**src/rtl/ctrl_pipe_seq.sv**
```systemverilog
// ctrl_pipe_seq
//   Control-signal pipeline for the pipelined core. The decoded control
//   bundle travels from decode through NSTAGES downstream stages, and each
//   stage carries a valid bit. A stall inserts a bubble into stage 1. A
//   redirect squashes the youngest stages. A freeze holds every stage. The
//   block also produces a multi-cycle fetch-kill window and counts retired
//   instructions.
//
// Ports
//   clk_i          rising-edge clock
//   reset_i        synchronous, active-high reset
//   d_ctrl_i       control bundle from decode
//   d_valid_i      decode holds a real instruction
//   stall_i        load-use hazard: a bubble enters stage 1
//   freeze_i       hold every stage register
//   redirect_i     taken control transfer resolved in decode
//   stage_ctrl_o   bundle of stage k in bits [k*CTRL_W-1 -: CTRL_W], k=1..NSTAGES
//   stage_valid_o  valid bit of stage k in bit k-1
//   kill_f_o       squash the fetch/decode slot
//   retire_cnt_o   number of valid instructions leaving the last stage (wraps)
module ctrl_pipe_seq #(
   parameter int                NSTAGES     = 3,
   parameter int                CTRL_W      = 8,
   parameter logic [CTRL_W-1:0] SIDE_MASK   = 8'h03,
   parameter int                FLUSH_DEPTH = 1,
   parameter int                KILL_CYCLES = 1,
   parameter int                RETIRE_W    = 16
) (
   input  logic                      clk_i,
   input  logic                      reset_i,
   input  logic [CTRL_W-1:0]         d_ctrl_i,
   input  logic                      d_valid_i,
   input  logic                      stall_i,
   input  logic                      freeze_i,
   input  logic                      redirect_i,
   output logic [NSTAGES*CTRL_W-1:0] stage_ctrl_o,
   output logic [NSTAGES-1:0]        stage_valid_o,
   output logic                      kill_f_o,
   output logic [RETIRE_W-1:0]       retire_cnt_o
);

   localparam int KCNT_W = (KILL_CYCLES > 1) ? $clog2(KILL_CYCLES) : 1;

   // Build the mask of the stages that a redirect squashes (stages 1..FLUSH_DEPTH).
   function automatic logic [NSTAGES-1:0] flush_mask_f();
      logic [NSTAGES-1:0] m;
      for (int k = 0; k < NSTAGES; k++) begin
         if (k < FLUSH_DEPTH) begin
            m[k] = 1'b1;
         end else begin
            m[k] = 1'b0;
         end
      end
      return m;
   endfunction

   localparam logic [NSTAGES-1:0] FLUSH_MASK = flush_mask_f();

   logic [CTRL_W-1:0]   ctrl_q [NSTAGES];
   logic [CTRL_W-1:0]   ctrl_d [NSTAGES];
   logic [NSTAGES-1:0]  valid_q, valid_d, valid_adv_s;
   logic [KCNT_W-1:0]   kcnt_q, kcnt_d;
   logic [RETIRE_W-1:0] retire_q, retire_d;

   // Next stage contents: advance or hold, then apply the squash on top.
   always_comb begin
      ctrl_d      = ctrl_q;
      valid_adv_s = valid_q;
      if (!freeze_i) begin
         ctrl_d[0]      = d_ctrl_i;
         valid_adv_s[0] = d_valid_i & ~stall_i & ~redirect_i;
         for (int k = 1; k < NSTAGES; k++) begin
            ctrl_d[k]      = ctrl_q[k-1];
            valid_adv_s[k] = valid_q[k-1];
         end
      end else begin
         ctrl_d      = ctrl_q;
         valid_adv_s = valid_q;
      end
      // A squash is applied even under freeze, so a redirect is never lost.
      if (redirect_i) begin
         valid_d = valid_adv_s & ~FLUSH_MASK;
      end else begin
         valid_d = valid_adv_s;
      end
   end

   // Next kill counter. A redirect reloads it, otherwise it counts down to zero. Freeze does not stop it.
   always_comb begin
      kcnt_d = kcnt_q;
      if (redirect_i) begin
         kcnt_d = KCNT_W'(KILL_CYCLES - 1);
      end else if (kcnt_q != {KCNT_W{1'b0}}) begin
         kcnt_d = kcnt_q - {{(KCNT_W-1){1'b0}}, 1'b1};
      end else begin
         kcnt_d = {KCNT_W{1'b0}};
      end
   end

   // Next retire count. It increments when the last stage moves out while valid.
   always_comb begin
      retire_d = retire_q;
      if (!freeze_i && valid_q[NSTAGES-1]) begin
         retire_d = retire_q + {{(RETIRE_W-1){1'b0}}, 1'b1};
      end else begin
         retire_d = retire_q;
      end
   end

   // State registers with synchronous reset.
   always_ff @(posedge clk_i) begin
      if (reset_i) begin
         for (int k = 0; k < NSTAGES; k++) begin
            ctrl_q[k] <= {CTRL_W{1'b0}};
         end
         valid_q  <= {NSTAGES{1'b0}};
         kcnt_q   <= {KCNT_W{1'b0}};
         retire_q <= {RETIRE_W{1'b0}};
      end else begin
         for (int k = 0; k < NSTAGES; k++) begin
            ctrl_q[k] <= ctrl_d[k];
         end
         valid_q  <= valid_d;
         kcnt_q   <= kcnt_d;
         retire_q <= retire_d;
      end
   end

   // Output view. Side-effect bits are hidden in invalid stages; the other bits pass unchanged.
   always_comb begin
      stage_ctrl_o = {(NSTAGES*CTRL_W){1'b0}};
      for (int k = 0; k < NSTAGES; k++) begin
         if (valid_q[k]) begin
            stage_ctrl_o[k*CTRL_W +: CTRL_W] = ctrl_q[k];
         end else begin
            stage_ctrl_o[k*CTRL_W +: CTRL_W] = ctrl_q[k] & ~SIDE_MASK;
         end
      end
      stage_valid_o = valid_q;
      retire_cnt_o  = retire_q;
      kill_f_o      = redirect_i | (kcnt_q != {KCNT_W{1'b0}});
   end

endmodule
```
**config.mk**
```make
export PLATFORM = ihp-sg13g2
export DESIGN_NAME = ctrl_pipe_seq
export DESIGN_NICKNAME = d
export VERILOG_FILES = /design/src/rtl/ctrl_pipe_seq.sv
export SDC_FILE = /design/constraint.sdc
export NUM_CORES = 1
export LEC_CHECK = 0
export BUFFER_PORTS_ARGS = -buffer_cell sg13g2_buf_2
export CAP_MARGIN = 20
export CORE_MARGIN = 35
export CORE_UTILIZATION = 42
export CTS_BUF_LIST = sg13g2_buf_8
export DETAILED_ROUTE_END_ITERATION = 10
export GPL_ROUTABILITY_DRIVEN = 0
export PLACE_DENSITY_LB_ADDON = 0.12
export SLEW_MARGIN = 20
export SYNTH_ARGS = -nofsm -noshare
export SYNTH_HDL_FRONTEND = slang
export SYNTH_SLANG_ARGS = --single-unit
```
**constraint.sdc**
```tcl
create_clock -name clk_i -period 2.2 [get_ports clk_i]
set_input_delay 0.33 -clock clk_i [delete_from_list [all_inputs] [get_ports clk_i]]
set_output_delay 0.33 -clock clk_i [all_outputs]
set_load 0.03 [all_outputs]
```
==> flow_summary.json, run 1 <==
{
  "syn_inst": 231,
  "clock-sinks": 44,
  "setup_viol": 0,
  "syn_avg_cell_area_sq_um": 16.6,
  "hold_end": "stage_valid_o[0]",
  "cts_setup_buffers": 0,
  "ir_drop_mv": 2.35,
  "drive_gt1_share_pct": 21.0,
  "synth.distinct_cells": 28,
  "fin_crit_sh_pct": 52.2,
  "grt.total_usage_pct": 3.77,
  "die_w_um": 166,
  "drv_fanout": 0,
  "cts_tree": "done",
  "core_region_area_sq_um": 8670,
  "place_ws_ns": 0.954,
  "drv_cap": 0,
  "start_util_pct": 44.4,
  "area_delta_synth_final_pct": 24.6,
  "final_area_sq_um": 4790,
  "fin_ws_ns": 1.05,
  "cts_max_level": 3,
  "required_ns": 2.25,
  "slew_violations": 0,
  "num-nets-final": 340,
  "ctsResizeCount": 0,
  "hold_class": "primary input to flip-flop",
  "grt_pass1_wl_mm": 11.5,
  "post-route-min-period_ns": 1.15,
  "wl_per_cell_um": 22.7,
  "drt-initial-drc-count": 74,
  "power.density_nw_per_um2": 353,
  "drc": 0,
  "hold_depth": 2,
  "grt_pass1_vias": 1753,
  "metal2_usage_pct": 8.47,
  "diodes": 0,
  "skew_ns": 0.00176,
  "n_fill_cell": 506,
  "final_common_cell": "buf_2",
  "die_area_sq_um": 27400,
  "max_freq_mhz": 871,
  "nWellTaps": 0,
  "p_leak_nw": 261,
  "cp_max_fo": 7,
  "start_kind": "flip-flop",
  "cts_made_buffers": 9,
  "grt_max_degree": 9,
  "grt_use_metal3_pct": 6.76,
  "worst_r2r_endpoint": "retire_cnt_o[15]",
  "io_buffer_count": 57,
  "r2r-start": "retire_cnt_o[5]",
  "clkLatencyLatePin_ns": 0.17,
  "rsz0062_at_grt": "no",
  "vias_per_cell": 4.98,
  "status": "finished clean",
  "worstSetupPathType": "flip-flop to flip-flop",
  "rr_worst_depth": 4,
  "netlist_area_sq_um": 3840,
  "vias": 1634,
  "hold_slack_ns": 0.282,
  "slew_headroom_pct": 89.4,
  "die_h_um": 166,
  "clk_path_buf_depth": 2,
  "first_pass_iters": 4,
  "grt_busiest_layer": "Metal2",
  "hold_buffers": 0,
  "yosysSeqAreaShare_pct": 56.1,
  "ant_nets": 0,
  "mostFrequentLayoutCells": "buf_2, dfrbpq_1, tiehi",
  "clkTransAtPathRegs_ns": 0.03,
  "use_metal4_pct": 0,
  "yosys_warnings": 1,
  "hp-start": "redirect_i",
  "worst_pin_slew_ns": 0.267,
  "rows": 24,
  "grt-ovfl-total": 0,
  "final_util_pct": 55.3,
  "antenna_found_initial": 0,
  "ios": 58,
  "hpwl_mm": 6.07,
  "endpoint_kind": "flip-flop",
  "synth_seq_cells": 44,
  "cts_root_buf": "buf_8",
  "postRouteWirelength_mm": 7.45,
  "critPathArrivalTime_ns": 1.20,
  "setup_tns_ns": 0,
  "place_area_sq_um": 4560,
  "r2r_slack_ns": 1.05,
  "finalHoldViolCount": 0
}
-- report_power, final --
group | switching [W] | total [W] | internal [W]
Sequential | 0.00000669 | 0.00111 | 0.00110
Clock | 0.000202 | 0.000508 | 0.000306
Combinational | 0.0000463 | 0.0000752 | 0.0000289
-- state kept, by name (all words and copies together), names as in the netlist --
signal / cells
ctrl_q: 24
retire_cnt_o: 16
stage_valid_o: 3
kcnt_q: 1
-- through the flow --
stage	total power, W	instances
2_1_floorplan	0.00117	274
3_3_place_gp	0.00119	315
3_5_place_dp	0.00119	315
4_1_cts	0.00171	328
5_1_grt	0.00175	328
6_report	0.00169	328
-- layout make-up --
cell class	count	area, sq um	share of cell area (%)
timing repair buffer	70	611	12.8
inverter	3	16.3	0.341
clock buffer	9	212	4.43
sequential	44	2160	45.0
tie	45	327	6.82
clock inverter	4	21.8	0.455
multi-input combinational	153	1450	30.2
-- routing by layer --
| layer | vias to the layer above | wire [um] |
|---|---|---|
| Metal3 | 8 | 3630 |
| Metal4 | 0 | 41 |
| Metal1 | 919 | - |
| Metal5 | - | 0 |
| Metal2 | 707 | 3770 |
-- cells in the mapped netlist --
master | count | area share [%]
inv_1 | 3 | 0.42
nor3_1 | 3 | 0.71
buf_2 | 1 | 0.24
and3_1 | 1 | 0.33
nand3_1 | 4 | 0.94
xnor2_1 | 4 | 1.5
or3_2 | 1 | 0.38
nor2b_1 | 5 | 1.2
tiehi | 1 | 0.19
nand4_1 | 4 | 1.1
or2_1 | 1 | 0.24
nor2b_2 | 1 | 0.33
buf_1 | 28 | 5.3
a21oi_1 | 30 | 7.1
xor2_1 | 4 | 1.5
nor4_1 | 2 | 0.57
nand2b_1 | 27 | 6.4
tielo | 1 | 0.19
nor2_1 | 13 | 2.5
and4_1 | 1 | 0.38
dfrbpq_1 | 44 | 56
or3_1 | 1 | 0.33
and2_1 | 7 | 1.7
nor4_2 | 1 | 0.57
nand2_1 | 33 | 6.2
nand3b_1 | 2 | 0.66
o21ai_1 | 3 | 0.71
mux2_1 | 5 | 2.4
-- logic make-up after synthesis --
group / after synthesis / share of synthesized area, %
xor+xnor: 8 / 3.02
flops: 44 / 56.1
simple gates: 107 / 24.4
compound gates: 33 / 7.79
other cells: 2 / 0.378
buf+inv: 32 / 5.95
mux: 5 / 2.36
-- worst max-delay path by stage --
stage,startpoint,to
final,retire_cnt_o[5],retire_cnt_o[15]
after global routing,retire_cnt_o[2],retire_cnt_o[14]
after CTS,retire_cnt_o[7],retire_cnt_o[15]
after detailed placement,freeze_i,stage_valid_o[0]
after global placement,freeze_i,stage_valid_o[0]
after floorplan,freeze_i,retire_cnt_o[15]
-- worst max-delay path, stage by stage (launching register included) --
cell	delay (ns)
dfrbpq_1	0.25
and4_1	0.18
nand3_1	0.14
nor4_1	0.25
mux2_1	0.21
Note: power is estimated with default switching activity, not from simulation.
==> run 2: changes to the inputs <==
clock period = 1.2 ns   (was 2.2 ns; I/O delays follow)
==> run 2 against run 1 <==
Against the previous run: global-route usage about the same; largest cell class unchanged; core utilization grew 0.67 points; clock skew up 0.00067 ns; combinational power increased by 86%; clock-buffer cell count unchanged; worst setup slack got worse by 0.94 ns; clock power is 82% higher.
==> flow_summary.json, run 2 (synthesis results as in run 1) <==
{
  "worst_pin_slew_ns": 0.242,
  "slew_violations": 0,
  "rr_worst_depth": 4,
  "drv_fanout": 0,
  "endpoint_kind": "flip-flop",
  "skew_ns": 0.00243,
  "wl_per_cell_um": 22.7,
  "cp_max_fo": 6,
  "clkTransAtPathRegs_ns": 0.03,
  "grt_pass1_wl_mm": 11.5,
  "die_area_sq_um": 27400,
  "hold_class": "primary input to flip-flop",
  "worst_r2r_endpoint": "retire_cnt_o[15]",
  "finalPower_w": 0.00309,
  "final_common_cell": "buf_2",
  "drt-initial-drc-count": 62,
  "grt_pass1_vias": 1721,
  "drive_gt1_share_pct": 20.5,
  "start_util_pct": 44.4,
  "grt_max_degree": 9,
  "rsz0062_at_grt": "no",
  "worstSetupPathType": "flip-flop to flip-flop",
  "hold_end": "stage_valid_o[0]",
  "clk_path_buf_depth": 2,
  "required_ns": 1.25,
  "n_fill_cell": 497,
  "hold_depth": 2,
  "p_leak_nw": 259,
  "area_delta_synth_final_pct": 26.1,
  "hp-start": "redirect_i",
  "fin_ws_ns": 0.115,
  "r2r-start": "retire_cnt_o[6]",
  "place_ws_ns": 0.0968,
  "nWellTaps": 0,
  "setup_viol": 0,
  "max_freq_mhz": 922,
  "drc": 0,
  "core_region_area_sq_um": 8670,
  "placedCellCount": 323,
  "postRouteWirelength_mm": 7.63,
  "first_pass_iters": 4,
  "mostFrequentLayoutCells": "buf_2, dfrbpq_1, tiehi",
  "vias_per_cell": 4.93,
  "critPathArrivalTime_ns": 1.14,
  "post-route-min-period_ns": 1.08,
  "cts_tree": "done",
  "largest_register_ffs": 24,
  "status": "finished clean",
  "diodes": 0,
  "ir_drop_mv": 3.48,
  "grt.total_usage_pct": 3.78,
  "hpwl_mm": 6.25,
  "die_h_um": 166,
  "drv_cap": 0,
  "power.density_nw_per_um2": 638,
  "die_w_um": 166,
  "cts_max_level": 3,
  "r2r_slack_ns": 0.12,
  "io_buffer_count": 57,
  "slew_headroom_pct": 90.3,
  "antenna_found_initial": 0,
  "regMostFlops": "ctrl_q",
  "ios": 58,
  "vias": 1655,
  "start_kind": "flip-flop",
  "ctsResizeCount": 0,
  "hold_buffers": 0,
  "cts_root_buf": "buf_8",
  "cts_setup_buffers": 0,
  "fin_crit_sh_pct": 90.4,
  "grt-ovfl-total": 0,
  "ant_nets": 0,
  "rows": 24,
  "instances_no_fill": 336,
  "setup_tns_ns": 0,
  "clock-sinks": 44,
  "num-nets-final": 348,
  "finalHoldViolCount": 0,
  "clkLatencyLatePin_ns": 0.17,
  "cts_made_buffers": 9
}
## run 2: cell types whose count changed in the layout (fill, tap and decap cells not counted), sizes merged
cell	delta
buf	+8
## run 2: area by class of cell
cell class / count / area [sq um] / share of cell area, %
Sequential cell: 44 / 2160 / 44.5
Multi-Input combinational cell: 153 / 1450 / 29.8
Timing Repair Buffer: 78 / 670 / 13.8
Tie cell: 45 / 327 / 6.74
Clock buffer: 9 / 212 / 4.38
Clock inverter: 4 / 21.8 / 0.449
Inverter: 3 / 16.3 / 0.337
## run 2: how the worst max path moves through the flow
stage | from | endpoint | slack (ns) | cells past startpoint
finish | retire_cnt_o[6] | retire_cnt_o[15] | 0.12 | 4
global route | retire_cnt_o[7] | retire_cnt_o[15] | 0.03 | 4
CTS | retire_cnt_o[6] | retire_cnt_o[15] | 0.09 | 4
detailed placement | retire_cnt_o[7] | retire_cnt_o[15] | 0.1 | 4
global placement | retire_cnt_o[7] | retire_cnt_o[15] | 0.1 | 4
floorplan | retire_cnt_o[5] | retire_cnt_o[15] | 0.12 | 4
## run 2: report_power, final
group          total [W]  internal (W)  switching [W]
Combinational   0.000140     0.0000539      0.0000859
Sequential       0.00203       0.00202      0.0000124
Clock           0.000923      0.000560       0.000362
## run 2: stage by stage
step	hold slack [ns]	utilization (%)	instance area (sq um)
final	0.135	55.9	4850
after global routing	0.127	55.9	4850
after CTS	0.125	55.9	4850
after detailed placement	0.293	53.2	4610
after global placement	0.288	53.2	4610
after floorplan	0.239	-	4160
## run 2: metal layers
metal   wire length [um]  GRT usage, %
Metal4                50             0
Metal3              3600          6.64
Metal5                 0             0
Metal2              3980          8.66
## run 2: critical path: stages (launching register included)
cell and delay [ns]:
dfrbpq_1 0.23, and4_1 0.19, nand3_1 0.13, nor4_1 0.21, mux2_1 0.20
